**src/rtl/declyr_seq.sv**
```systemverilog
// Decoder-side expansion layer: one shared 2-input MAC turns a latent pair (z1, z2)
// into N_OUT saturated Q8.8 outputs, one per CALC/OUT cycle pair.
module declyr_seq #(
  parameter int N_OUT = 9,
  parameter int DW    = 16,
  parameter int FRAC  = 8,
  parameter int AW    = 6
) (
  input  logic                 clk,
  input  logic                 rst_n,
  input  logic                 cfg_we,
  input  logic [AW-1:0]        cfg_addr,
  input  logic signed [DW-1:0] cfg_data,
  input  logic                 in_valid,
  output logic                 in_ready,
  input  logic signed [DW-1:0] z1,
  input  logic signed [DW-1:0] z2,
  output logic                 out_valid,
  input  logic                 out_ready,
  output logic signed [DW-1:0] out_data,
  output logic [3:0]           out_idx,
  output logic                 out_last,
  output logic                 busy
);

  localparam int WS = 2*DW + 2;
  localparam logic [3:0] LAST = 4'(N_OUT-1);
  localparam logic signed [DW-1:0] OMAX = {1'b0, {(DW-1){1'b1}}};
  localparam logic signed [DW-1:0] OMIN = {1'b1, {(DW-1){1'b0}}};

  typedef enum logic [1:0] {IDLE, CALC, OUT} state_t;

  state_t               state;
  logic [3:0]           idx;
  logic signed [DW-1:0] z1_p0, z2_p0;
  logic signed [DW-1:0] w1 [N_OUT];
  logic signed [DW-1:0] w2 [N_OUT];
  logic signed [DW-1:0] bq [N_OUT];
  logic signed [DW-1:0] w1_sel, w2_sel, b_sel, mac_res;

  function automatic logic signed [DW-1:0] sat_q(input logic signed [WS-1:0] v);
    if (v > WS'(OMAX))      return OMAX;
    else if (v < WS'(OMIN)) return OMIN;
    else                    return v[DW-1:0];
  endfunction

  // Full-precision sum, then floor shift back to Q8.8 before clamping.
  function automatic logic signed [DW-1:0] mac_q(input logic signed [DW-1:0] a1,
                                                 input logic signed [DW-1:0] c1,
                                                 input logic signed [DW-1:0] a2,
                                                 input logic signed [DW-1:0] c2,
                                                 input logic signed [DW-1:0] bias);
    logic signed [2*DW-1:0] m1, m2;
    logic signed [WS-1:0]   acc;
    m1  = a1 * c1;
    m2  = a2 * c2;
    acc = WS'(m1) + WS'(m2) + (WS'(bias) <<< FRAC);
    return sat_q(acc >>> FRAC);
  endfunction

  always_comb begin
    w1_sel = '0;
    w2_sel = '0;
    b_sel  = '0;
    for (int j = 0; j < N_OUT; j++) begin
      if (idx == 4'(j)) begin
        w1_sel = w1[j];
        w2_sel = w2[j];
        b_sel  = bq[j];
      end
    end
    mac_res = mac_q(z1_p0, w1_sel, z2_p0, w2_sel, b_sel);
  end

  always_ff @(posedge clk or negedge rst_n) begin
    if (!rst_n) begin
      state     <= IDLE;
      idx       <= '0;
      z1_p0     <= '0;
      z2_p0     <= '0;
      in_ready  <= 1'b1;
      out_valid <= 1'b0;
      out_data  <= '0;
      out_idx   <= '0;
      out_last  <= 1'b0;
      busy      <= 1'b0;
      for (int j = 0; j < N_OUT; j++) begin
        w1[j] <= '0;
        w2[j] <= '0;
        bq[j] <= '0;
      end
    end else begin
      // Coefficients only change between vectors so an active vector sees one set.
      if (state == IDLE && cfg_we) begin
        for (int j = 0; j < N_OUT; j++) begin
          if (cfg_addr == AW'(j))           w1[j] <= cfg_data;
          if (cfg_addr == AW'(N_OUT + j))   w2[j] <= cfg_data;
          if (cfg_addr == AW'(2*N_OUT + j)) bq[j] <= cfg_data;
        end
      end
      case (state)
        IDLE: begin
          if (in_valid) begin
            z1_p0    <= z1;
            z2_p0    <= z2;
            idx      <= '0;
            in_ready <= 1'b0;
            busy     <= 1'b1;
            state    <= CALC;
          end
        end
        CALC: begin
          out_data  <= mac_res;
          out_idx   <= idx;
          out_last  <= (idx == LAST);
          out_valid <= 1'b1;
          state     <= OUT;
        end
        OUT: begin
          if (out_ready) begin
            out_valid <= 1'b0;
            if (idx == LAST) begin
              in_ready <= 1'b1;
              busy     <= 1'b0;
              state    <= IDLE;
            end else begin
              idx   <= idx + 4'd1;
              state <= CALC;
            end
          end
        end
        default: state <= IDLE;
      endcase
    end
  end

endmodule

```
**config.mk**
```make
export PLATFORM = asap7
export DESIGN_NAME = declyr_seq
export DESIGN_NICKNAME = d
export VERILOG_FILES = /design/src/rtl/declyr_seq.sv
export SDC_FILE = /design/constraint.sdc
export NUM_CORES = 2
export LEC_CHECK = 0
export BUFFER_PORTS_ARGS = -buffer_cell BUFx2_ASAP7_75t_R
export CAP_MARGIN = 10
export CORE_UTILIZATION = 52
export CORNER = BC
export CTS_BUF_LIST = BUFx4_ASAP7_75t_R BUFx8_ASAP7_75t_R BUFx16f_ASAP7_75t_R
export CTS_CLUSTER_SIZE = 28
export DETAILED_ROUTE_END_ITERATION = 6
export PLACE_DENSITY = 0.74
export SLEW_MARGIN = 20
export SYNTH_ARGS = -nofsm -noshare
export SYNTH_HDL_FRONTEND = slang
export SYNTH_SLANG_ARGS = --single-unit
```
**constraint.sdc**
```tcl
# times in ps, capacitances in fF
create_clock -name clk -period 1160 [get_ports clk]
set_input_delay 58 -clock clk [delete_from_list [all_inputs] [get_ports clk]]
set_output_delay 58 -clock clk [all_outputs]
set_load 10 [all_outputs]
```
**asap7_excerpts/config.mk**
```make
# From asap7/config.mk (excerpt)
# A value set with ?= is a default, which the design's own settings replace.
export DONT_USE_CELLS          = *x1p*_ASAP7* *xp*_ASAP7*
export DONT_USE_CELLS          += SDF* ICG*
export IO_PLACER_H             ?= M4
export IO_PLACER_V             ?= M5
export MIN_ROUTING_LAYER       ?= M2
export MIN_CLK_ROUTING_LAYER   ?= M4
export MAX_ROUTING_LAYER       ?= M7
```
**asap7_excerpts/tech.lef**
```lef
# From asap7/lef/asap7_tech_1x_201209.lef (excerpt)
LAYER M1
  TYPE ROUTING ;
  DIRECTION VERTICAL ;
  PITCH 0.036 ;
  WIDTH 0.018 ;
END M1
LAYER M2
  TYPE ROUTING ;
  DIRECTION HORIZONTAL ;
  WIDTH 0.018 ;
  PITCH 0.045 0.036 ;
END M2
LAYER M3
  TYPE ROUTING ;
  DIRECTION VERTICAL ;
  PITCH 0.036 ;
  WIDTH 0.018 ;
END M3
LAYER M4
  TYPE ROUTING ;
  DIRECTION HORIZONTAL ;
  PITCH 0.048 ;
  WIDTH 0.024 ;
END M4
LAYER M5
  TYPE ROUTING ;
  DIRECTION VERTICAL ;
  PITCH 0.048 ;
  WIDTH 0.024 ;
END M5
LAYER M6
  TYPE ROUTING ;
  DIRECTION HORIZONTAL ;
  PITCH 0.064 ;
  WIDTH 0.032 ;
END M6
LAYER M7
  TYPE ROUTING ;
  DIRECTION VERTICAL ;
  PITCH 0.064 ;
  WIDTH 0.032 ;
  TYPE ROUTING ;
  DIRECTION VERTICAL ;
END M7
# From asap7/lef/asap7sc7p5t_28_R_1x_220121a.lef (excerpt)
SITE asap7sc7p5t
  CLASS CORE ;
  SIZE 0.054 BY 0.270 ;
END asap7sc7p5t
```
**asap7_excerpts/setRC.tcl**
```tcl
# From asap7/setRC.tcl (excerpt)
# Resistance in kohm and capacitance in fF, per um of wire. Final timing uses extracted values instead.
set_layer_rc -layer M2 -resistance 4.62311E-02 -capacitance 1.84542E-01
set_layer_rc -layer M3 -resistance 3.63251E-02 -capacitance 1.53955E-01
set_layer_rc -layer M4 -resistance 2.03083E-02 -capacitance 1.89434E-01
set_layer_rc -layer M5 -resistance 1.93005E-02 -capacitance 1.71593E-01
set_layer_rc -layer M6 -resistance 1.18619E-02 -capacitance 1.76146E-01
set_layer_rc -layer M7 -resistance 1.25311E-02 -capacitance 1.47030E-01
set_wire_rc -signal -resistance 3.23151E-02 -capacitance 1.73323E-01
set_wire_rc -clock -resistance 5.13971E-02 -capacitance 1.44549E-01
```
**asap7_excerpts/cells.lib**
```liberty
/* Parts of the Liberty data used for synthesis and timing (excerpt, values as in the source).
   Cells: for some kinds of gate, the type with the most instances after synthesis. It also covers
   part of the worst setup path after synthesis. Some of that path's arcs have their delay table,
   with only the index points near the path's slews and loads. Of an arc's conditions, only those
   that set its delay on the path are kept. The other tables are samples, cut to their first index
   points. All files have the units and conditions of the first. Other cells, attributes and tables
   are omitted. */
/* asap7/lib/NLDM/asap7sc7p5t_AO_RVT_FF_nldm_211120.lib.gz */
library (asap7sc7p5t_AO_RVT_FF_nldm_211120) {
  delay_model : table_lookup;
  capacitive_load_unit (1,ff);
  leakage_power_unit : "1pW";
  time_unit : "1ps";
  voltage_unit : "1V";
  nom_temperature : 0;
  nom_voltage : 0.77;
  operating_conditions (PVT_0P77V_0C) {
    process : 1;
    temperature : 0;
    voltage : 0.77;
  }
  lu_table_template (delay_template_7x7_x1) {
    variable_1 : input_net_transition;
    variable_2 : total_output_net_capacitance;
  }
  cell (AO21x1_ASAP7_75t_R) {
    area : 0.08748;
    leakage_power () {
      value : 82.0151;
    }
    pin (Y) {
      direction : output;
      function : "(A1 * A2) + (B)";
    }
    pin (A1) {
      direction : input;
      capacitance : 0.620008;
      rise_capacitance : 0.620008;
      fall_capacitance : 0.611597;
    }
    pin (A2) {
      direction : input;
      capacitance : 0.634173;
      rise_capacitance : 0.634173;
      fall_capacitance : 0.634001;
    }
    pin (B) {
      direction : input;
      capacitance : 0.634463;
      rise_capacitance : 0.626818;
      fall_capacitance : 0.634463;
    }
  }
  cell (AO32x1_ASAP7_75t_R) {
    area : 0.11664;
    pin (Y) {
      direction : output;
      function : "(A1 * A2 * A3) + (B1 * B2)";
      timing () {
        related_pin : "A3";
        timing_sense : positive_unate;
        timing_type : combinational;
        when : "(A1 * A2 * B1 * !B2)";
        cell_fall (delay_template_7x7_x1) {
          index_1 ("5, 10");
          index_2 ("0.72, 1.44");
          values ( \
            "21.8081, 24.2785", \
            "22.9858, 25.4616" \
          );
        }
      }
    }
    pin (A1) {
      direction : input;
      capacitance : 0.555933;
      rise_capacitance : 0.551033;
      fall_capacitance : 0.555933;
    }
    pin (A2) {
      direction : input;
      capacitance : 0.469737;
      rise_capacitance : 0.469737;
      fall_capacitance : 0.466388;
    }
    pin (A3) {
      direction : input;
      capacitance : 0.517448;
      rise_capacitance : 0.517448;
      fall_capacitance : 0.513832;
    }
    pin (B1) {
      direction : input;
      capacitance : 0.485909;
      rise_capacitance : 0.485159;
      fall_capacitance : 0.485909;
    }
    pin (B2) {
      direction : input;
      capacitance : 0.443089;
      rise_capacitance : 0.443089;
      fall_capacitance : 0.437955;
    }
  }
}
/* asap7/lib/NLDM/asap7sc7p5t_INVBUF_RVT_FF_nldm_220122.lib.gz */
library (asap7sc7p5t_INVBUF_RVT_FF_nldm_211120) {
  lu_table_template (delay_template_7x7_x1) {
    variable_1 : input_net_transition;
    variable_2 : total_output_net_capacitance;
  }
  cell (BUFx12f_ASAP7_75t_R) {
    area : 0.26244;
    pin (Y) {
      direction : output;
      function : "A";
      timing () {
        related_pin : "A";
        timing_sense : positive_unate;
        timing_type : combinational;
        cell_fall (delay_template_7x7_x1) {
          index_1 ("5, 10");
          index_2 ("5.76, 11.52");
          values ( \
            "12.252, 13.9989", \
            "13.8548, 15.603" \
          );
        }
      }
    }
    pin (A) {
      direction : input;
      capacitance : 2.60175;
      rise_capacitance : 2.60175;
      fall_capacitance : 2.59691;
    }
  }
  cell (INVx1_ASAP7_75t_R) {
    area : 0.04374;
    leakage_power () {
      value : 32.6162;
    }
    pin (Y) {
      direction : output;
      function : "!A";
    }
    pin (A) {
      direction : input;
      capacitance : 0.683716;
      rise_capacitance : 0.683678;
      fall_capacitance : 0.683716;
    }
  }
}
/* asap7/lib/NLDM/asap7sc7p5t_OA_RVT_FF_nldm_211120.lib.gz */
library (asap7sc7p5t_OA_RVT_FF_nldm_211120) {
  lu_table_template (delay_template_7x7_x1) {
    variable_1 : input_net_transition;
    variable_2 : total_output_net_capacitance;
  }
  cell (OA21x2_ASAP7_75t_R) {
    area : 0.10206;
    pin (Y) {
      direction : output;
      function : "(A1 * B) + (A2 * B)";
      timing () {
        related_pin : "A1";
        timing_sense : positive_unate;
        timing_type : combinational;
        cell_fall (delay_template_7x7_x1) {
          index_1 ("5, 10, 20, 40");
          index_2 ("1.44, 2.88");
          values ( \
            "16.9888, 19.4744", \
            "18.0556, 20.5361", \
            "20.2547, 22.7275", \
            "23.7309, 26.284" \
          );
        }
      }
    }
    pin (A1) {
      direction : input;
      capacitance : 0.618357;
      rise_capacitance : 0.61012;
      fall_capacitance : 0.618357;
    }
    pin (A2) {
      direction : input;
      capacitance : 0.64849;
      rise_capacitance : 0.64849;
      fall_capacitance : 0.648421;
    }
    pin (B) {
      direction : input;
      capacitance : 0.636321;
      rise_capacitance : 0.636321;
      fall_capacitance : 0.629252;
    }
  }
}
/* asap7/lib/NLDM/asap7sc7p5t_SIMPLE_RVT_FF_nldm_211120.lib.gz */
library (asap7sc7p5t_SIMPLE_RVT_FF_nldm_250407) {
  lu_table_template (delay_template_7x7) {
    variable_1 : input_net_transition;
    variable_2 : total_output_net_capacitance;
  }
  power_lut_template (power_template_7x7) {
    variable_1 : input_transition_time;
    variable_2 : total_output_net_capacitance;
  }
  cell (AND3x1_ASAP7_75t_R) {
    area : 0.08748;
    pin (Y) {
      direction : output;
      function : "(A * B * C)";
      timing () {
        related_pin : "C";
        timing_sense : positive_unate;
        timing_type : combinational;
        cell_fall (delay_template_7x7) {
          index_1 ("5, 10");
          index_2 ("0.72, 1.44");
          values ( \
            "11.4215, 13.3751", \
            "13.1027, 15.0537" \
          );
        }
      }
    }
    pin (A) {
      direction : input;
      capacitance : 0.653322;
      rise_capacitance : 0.652422;
      fall_capacitance : 0.653322;
    }
    pin (B) {
      direction : input;
      capacitance : 0.612447;
      rise_capacitance : 0.612447;
      fall_capacitance : 0.601276;
    }
    pin (C) {
      direction : input;
      capacitance : 0.645417;
      rise_capacitance : 0.645417;
      fall_capacitance : 0.633478;
    }
  }
  cell (FAx1_ASAP7_75t_R) {
    area : 0.20412;
    cell_leakage_power : 145.43;
    leakage_power () {
      value : 145.43;
    }
    pin (CON) {
      direction : output;
      function : "(!A * !B) + (!A * !CI) + (!B * !CI)";
      internal_power () {
        related_pin : "CI";
        rise_power (power_template_7x7) {
          index_1 ("5, 10, 20");
          index_2 ("0.72, 1.44, 2.88");
          values ( \
            "0.563796, 0.567679, 0.570539", \
            "0.555499, 0.561588, 0.566847", \
            "0.542444, 0.551325, 0.55994" \
          );
        }
      }
    }
    pin (SN) {
      direction : output;
      function : "(A * B * !CI) + (A * !B * CI) + (!A * B * CI) + (!A * !B * !CI)";
    }
    pin (A) {
      direction : input;
      capacitance : 2.04328;
      rise_capacitance : 2.04328;
      fall_capacitance : 2.0414;
    }
    pin (B) {
      direction : input;
      capacitance : 2.24198;
      rise_capacitance : 2.23871;
      fall_capacitance : 2.24198;
    }
    pin (CI) {
      direction : input;
      capacitance : 1.65129;
      rise_capacitance : 1.64904;
      fall_capacitance : 1.65129;
    }
  }
  cell (NOR2x1_ASAP7_75t_R) {
    area : 0.08748;
    cell_leakage_power : 45.8729;
    leakage_power () {
      value : 45.8729;
    }
    pin (Y) {
      direction : output;
      function : "(!A * !B)";
    }
    pin (A) {
      direction : input;
      capacitance : 1.08944;
      rise_capacitance : 1.05275;
      fall_capacitance : 1.08944;
    }
    pin (B) {
      direction : input;
      capacitance : 1.10419;
      rise_capacitance : 1.10419;
      fall_capacitance : 1.10223;
    }
  }
  cell (OR3x1_ASAP7_75t_R) {
    area : 0.08748;
    pin (Y) {
      direction : output;
      function : "(A) + (B) + (C)";
      timing () {
        related_pin : "C";
        timing_sense : positive_unate;
        timing_type : combinational;
        cell_fall (delay_template_7x7) {
          index_1 ("10, 20");
          index_2 ("0.72, 1.44");
          values ( \
            "20.6325, 23.1986", \
            "22.3352, 24.8895" \
          );
        }
      }
    }
    pin (A) {
      direction : input;
      capacitance : 0.653695;
      rise_capacitance : 0.653695;
      fall_capacitance : 0.652467;
    }
    pin (B) {
      direction : input;
      capacitance : 0.613187;
      rise_capacitance : 0.60146;
      fall_capacitance : 0.613187;
    }
    pin (C) {
      direction : input;
      capacitance : 0.646268;
      rise_capacitance : 0.633163;
      fall_capacitance : 0.646268;
    }
  }
}
```
* The excerpt's cells in the synthesized netlist
** Cells by type
- INVx1 :: count 972, total area 42.515 um^2
- NOR2x1 :: count 942, total area 82.406 um^2
- FAx1 :: count 549, total area 112.062 um^2
- AO21x1 :: count 530, total area 46.364 um^2
- OR3x1 :: count 90, total area 7.873 um^2
- AND3x1 :: count 82, total area 7.173 um^2
- OA21x2 :: count 45, total area 4.593 um^2
- AO32x1 :: count 4, total area 0.467 um^2
- BUFx12f :: count 1, total area 0.262 um^2
- other types (41) :: count 1783, total area 337.877 um^2
- total :: count 4998, total area 641.593 um^2

* Cell delays on the worst setup path before layout
OpenSTA, ideal clock, no wires.
** Start of the path
- Path type :: register to register
- Clock arrival at the launching flip-flop :: 0.0 ps
** Arcs
- DFFASRHQNx1 :: pins CLK -> QN, edges rise -> fall, input transition 0.0 ps, fanout 6, load 7.29 fF, cell delay 59.0 ps, output arrival 59.0 ps
- OR3x2 :: pins A -> Y, edges fall -> fall, input transition 47.5 ps, fanout 5, load 3.75 fF, cell delay 38.2 ps, output arrival 97.2 ps
- OR2x2 :: pins B -> Y, edges fall -> fall, input transition 16.8 ps, fanout 3, load 2.31 fF, cell delay 21.3 ps, output arrival 118.4 ps
- BUFx4f :: pins A -> Y, edges fall -> fall, input transition 10.3 ps, fanout 10, load 6.14 fF, cell delay 17.0 ps, output arrival 135.5 ps
- BUFx2 :: pins A -> Y, edges fall -> fall, input transition 11.0 ps, fanout 10, load 6.68 fF, cell delay 22.4 ps, output arrival 157.9 ps
- BUFx2 :: pins A -> Y, edges fall -> fall, input transition 19.5 ps, fanout 10, load 6.26 fF, cell delay 24.6 ps, output arrival 182.5 ps
- OA22x2 :: pins A2 -> Y, edges fall -> fall, input transition 18.6 ps, fanout 1, load 0.63 fF, cell delay 20.1 ps, output arrival 202.6 ps
- AND3x1 :: pins C -> Y, edges fall -> fall, input transition 6.8 ps, fanout 1, load 0.44 fF, cell delay 11.3 ps, output arrival 213.9 ps
- OA211x2 :: pins C -> Y, edges fall -> fall, input transition 4.9 ps, fanout 1, load 0.58 fF, cell delay 25.4 ps, output arrival 239.2 ps
- BUFx2 :: pins A -> Y, edges fall -> fall, input transition 9.1 ps, fanout 6, load 4.03 fF, cell delay 18.5 ps, output arrival 257.7 ps
- BUFx2 :: pins A -> Y, edges fall -> fall, input transition 13.2 ps, fanout 10, load 8.01 fF, cell delay 24.7 ps, output arrival 282.4 ps
- NOR2x1 :: pins B -> Y, edges fall -> rise, input transition 22.7 ps, fanout 1, load 2.04 fF, cell delay 14.3 ps, output arrival 296.7 ps
- [24 not listed]
- OA21x2 :: pins A1 -> Y, edges fall -> fall, input transition 11.4 ps, fanout 2, load 1.23 fF, cell delay 18.0 ps, output arrival 884.6 ps
- OA21x2 :: pins A1 -> Y, edges fall -> fall, input transition 7.6 ps, fanout 2, load 1.60 fF, cell delay 17.8 ps, output arrival 902.4 ps
- AO32x1 :: pins A3 -> Y, edges fall -> fall, input transition 8.5 ps, fanout 1, load 0.63 fF, cell delay 22.3 ps, output arrival 924.8 ps
- AO21x1 :: pins B -> Y, edges fall -> fall, input transition 9.0 ps, fanout 2, load 2.16 fF, cell delay 20.0 ps, output arrival 944.7 ps
- MAJx2 :: pins C -> Y, edges fall -> fall, input transition 14.6 ps, fanout 1, load 1.08 fF, cell delay 21.3 ps, output arrival 966.0 ps
- MAJx2 :: pins C -> Y, edges fall -> fall, input transition 8.9 ps, fanout 2, load 2.03 fF, cell delay 21.6 ps, output arrival 987.6 ps
- OR3x1 :: pins C -> Y, edges fall -> fall, input transition 10.7 ps, fanout 1, load 1.33 fF, cell delay 22.9 ps, output arrival 1010.5 ps
- BUFx6f :: pins A -> Y, edges fall -> fall, input transition 11.9 ps, fanout 8, load 7.44 fF, cell delay 16.4 ps, output arrival 1026.9 ps
- OA211x2 :: pins B -> Y, edges fall -> fall, input transition 9.8 ps, fanout 1, load 1.33 fF, cell delay 26.9 ps, output arrival 1053.7 ps
- BUFx6f :: pins A -> Y, edges fall -> fall, input transition 11.2 ps, fanout 6, load 7.03 fF, cell delay 16.0 ps, output arrival 1069.7 ps
- BUFx12f :: pins A -> Y, edges fall -> fall, input transition 9.4 ps, fanout 10, load 9.77 fF, cell delay 14.9 ps, output arrival 1084.6 ps
- OA31x2 :: pins A1 -> Y, edges fall -> fall, input transition 8.5 ps, fanout 1, load 0.62 fF, cell delay 16.5 ps, output arrival 1101.0 ps
** At the end point
- Arrival time :: 1101.0 ps
- Required time :: 1154.5 ps
- Slack :: 53.4 ps

==> impl_metrics.tcl <==
set metrics [dict create \
    status "finished, final reports clean" \
    fillers 6129 \
    start_util_pct 52.6 \
    crit_required_ps 1220 \
    synth_cell_types 50 \
    die_area_mm2 0.00138 \
    nNetsFinal 6031 \
    maxCapViolations 0 \
    start_kind "flip-flop" \
    synth_area_leader_cell "DFFASRHQNx1" \
    crit_buf_inv 9 \
    fin_hold_ws_ps 7.47 \
    synth-seq-cells 494 \
    slew-limit-headroom_pct 21.5 \
    path_common_cell "FAx1" \
    antenna_left 0 \
    synth_area_um2 642 \
    core_mm2 0.00122 \
    post-place-ws_ps 24.1 \
    drtIter0Drc 1298 \
    overflow 0 \
    drt_pass1_iterations 5 \
    async_reset_ff_share_pct 100 \
    placed_area_um2 659 \
    finClkSkew_ps 12.5 \
    antennaDiodeCount 0 \
    finalHoldViolations 0 \
    critical_path_peak_fanout 47 \
    netlist_top_cells_area "DFFASRHQNx1, FAx1, NOR2x1" \
    portBuffers 82 \
    synth_ff_type "DFFASRHQNx1" \
    chipHeight_um 37.1 \
    synth_seq_area_share_pct 29.2 \
    crit_type "reg2reg" \
    clockBufferDepth 3 \
    fin_crit_sh_pct 97.8 \
    worstMarginPinSlew_ps 251 \
    drive_above_1_share_pct 20.4 \
    area_growth_pct 5.65 \
    timing.final.ws_setup_ps 25.8 \
    crit_path_max_incr_delay_ps 63 \
    grt_max_degree 124 \
    drc 0 \
    cts_tree "built" \
    ys.warnings.count 1 \
    yosys.area.top_type_share_pct 29.2 \
    clock-sinks 494 \
    ios 83 \
    fmax_ghz 0.882 \
    wirelength_um 14500 \
    rows 129 \
    numCtsBuffers 27 \
    grt_pass1_vias 39700 \
    gpl.final_weighted_congestion 0.605 \
    hpwlAfterDp_um 10900 \
    stdcell_area_um2 678 \
    period_minus_slack_ps 1134 \
    synth.avg_cell_area_um2 0.128 \
    clockRootBuffer "BUFx8" \
    grt_usage_pct 12.6 \
    slowest_stage "DFFASRHQNx1" \
    hold_path_class "in2reg" \
    synthesis.instances 4998 \
    vias_per_cell 7.46 \
    worstPathArrival_ps 1194 \
    cts_max_level 1 \
    die_w_um 37.1 \
    final-max-slew-violation-count 0 \
    routed-via-count 43000 \
    grt_first_pass_wirelength_um 22300 \
    clk_latency_ps 81 \
    critPathTopFamily "compound AO/OA/AOI/OAI gates" \
    setup_violations 0 \
    cts.reportedPaths.clkPinSlew_ps 16 \
    wl_per_cell_um 2.52 \
    crit_path_end_kind "flip-flop" \
]
repair_timing:
item / CTS / global route
gates resized for setup: 0 / 2
setup endpoints to repair: 0 / 15
endpoints found under the hold margin: 63 / 2
setup buffers: 0 / 22
hold buffers: 67 / 1
cells in the mapped netlist, types with 3 or more instances:
| library cell | number |
|---|---|
| OA31x2 | 19 |
| XNOR2x1 | 3 |
| OA222x2 | 39 |
| AO31x2 | 19 |
| AND3x1 | 82 |
| OA21x2 | 45 |
| AO21x1 | 530 |
| AND4x1 | 16 |
| OR2x2 | 113 |
| OA22x2 | 93 |
| AND2x2 | 94 |
| NOR2x1 | 942 |
| OR5x1 | 7 |
| OR4x1 | 28 |
| OAI21x1 | 28 |
| AOI21x1 | 11 |
| AOI211x1 | 3 |
| INVx2 | 5 |
| BUFx3 | 14 |
| INVx1 | 972 |
| AOI22x1 | 6 |
| NAND2x1 | 49 |
| XOR2x2 | 82 |
| MAJx2 | 62 |
| AO22x1 | 4 |
| FAx1 | 549 |
| OAI22x1 | 3 |
| BUFx4f | 6 |
| AND5x1 | 6 |
| NAND3x1 | 3 |
| BUFx2 | 324 |
| OA211x2 | 42 |
| AO221x1 | 5 |
| DFFASRHQNx1 | 494 |
| OR3x1 | 90 |
| OA33x2 | 10 |
| XNOR2x2 | 171 |
| AO32x1 | 4 |
| BUFx6f | 10 |
| NOR3x1 | 3 |
worst register-to-register path: cells and delay by family (launching register included):
kind,cells,stage delay (ps)
AO/OA/AOI/OAI,13,318
adder cells (fa/ha/maj),9,283
AND/OR/NAND/NOR,8,203
buffers and inverters,9,190
flip-flops,1,63
XOR/XNOR,2,58
state kept, by name (all words and copies together) (netlist names):
signal and flops:
out_valid 1, out_last 1, in_ready 1, w1 144
w2 144, z2_p0 16, state 2, out_data 16
busy 1, z1_p0 16, idx 4, out_idx 4
bq 144
cell usage in the layout, fill, tap and decap left out, types with 7 or more instances in the layout:
cell type and instances:
AO31x2 19, OR4x1 28, OA211x2 42, OAI21x1 28
FAx1 549, NOR2x1 942, OA22x2 93, DFFASRHQNx1 494
AND2x2 94, TIEHIx1 494, OR5x1 7, BUFx2 149
OR2x2 113, BUFx6f 8, AO21x1 530, AOI21x1 11
BUFx16f 27, OA31x2 19, XNOR2x2 171, OR3x1 89
OA222x2 39, MAJx2 62, AND4x1 16, BUFx3 97
BUFx8 9, OA21x2 45, INVx1 971, INVx2 11
OA33x2 10, XOR2x2 82, AND3x1 81, NAND2x1 49
routing by layer:
| metal | up-vias | wire length [um] | track usage [%] |
|---|---|---|---|
| M1 | 14600 | - | - |
| M2 | 25000 | 4410 | 28.1 |
| M3 | 3215 | 7940 | 28.4 |
| M4 | 173 | 1960 | 3.32 |
| M5 | 9 | 199 | 1.24 |
| M6 | 4 | 8 | 0 |
| M7 | - | 2 | 0 |
logic make-up (layout without fill, tap and decap cells):
group                    Yosys count  in the layout  synth area share [%]
flip-flops                       494            494                  29.2
AO/OA/AOI/OAI                    864            864                  14.8
XOR/XNOR                         256            256                  6.41
other                              1            494               0.00682
buffers and inverters           1332           1283                  10.9
AND/OR/NAND/NOR                 1440           1440                  19.9
adder cells (fa/ha/maj)          611            611                  18.7
cell type report:
cell class	instances	area [um^2]	area share, %
well taps	323	9.42	1.39
inverters	977	42.8	6.32
multi-input cells	3171	384	56.7
tie cells	494	21.6	3.19
flip-flops and latches	494	187	27.6
clock buffers	35	9.40	1.39
repair buffers	258	21.7	3.19
clock inverters	13	1.44	0.213
worst paths after layout:
kind / from / to / slack [ps] / cells after the start
max in group asynchronous: rst_n / in_ready / 905 / 7
min in group asynchronous: rst_n / z2_p0[11] / 10 / 4
hold / removal: z1[5] / z1_p0[5] / 7 / 3
hold reg to reg: out_valid / out_valid / 42 / 1
setup reg to reg: idx[2] / out_data[2] / 26 / 41
setup / recovery: idx[2] / out_data[2] / 26 / 41
through the flow:
step,utilization [%],TNS [ps],std cells
after global routing,55.5,-1.08,5765
after CTS,55.3,0,5739
after floorplan,-,0,5491
final,55.5,0,5765
after detailed placement,54.0,0,5624
after global placement,54.0,0,5624
Power is not shown: default switching activity piles up to over one toggle a cycle in this logic, so the estimate is an artifact.
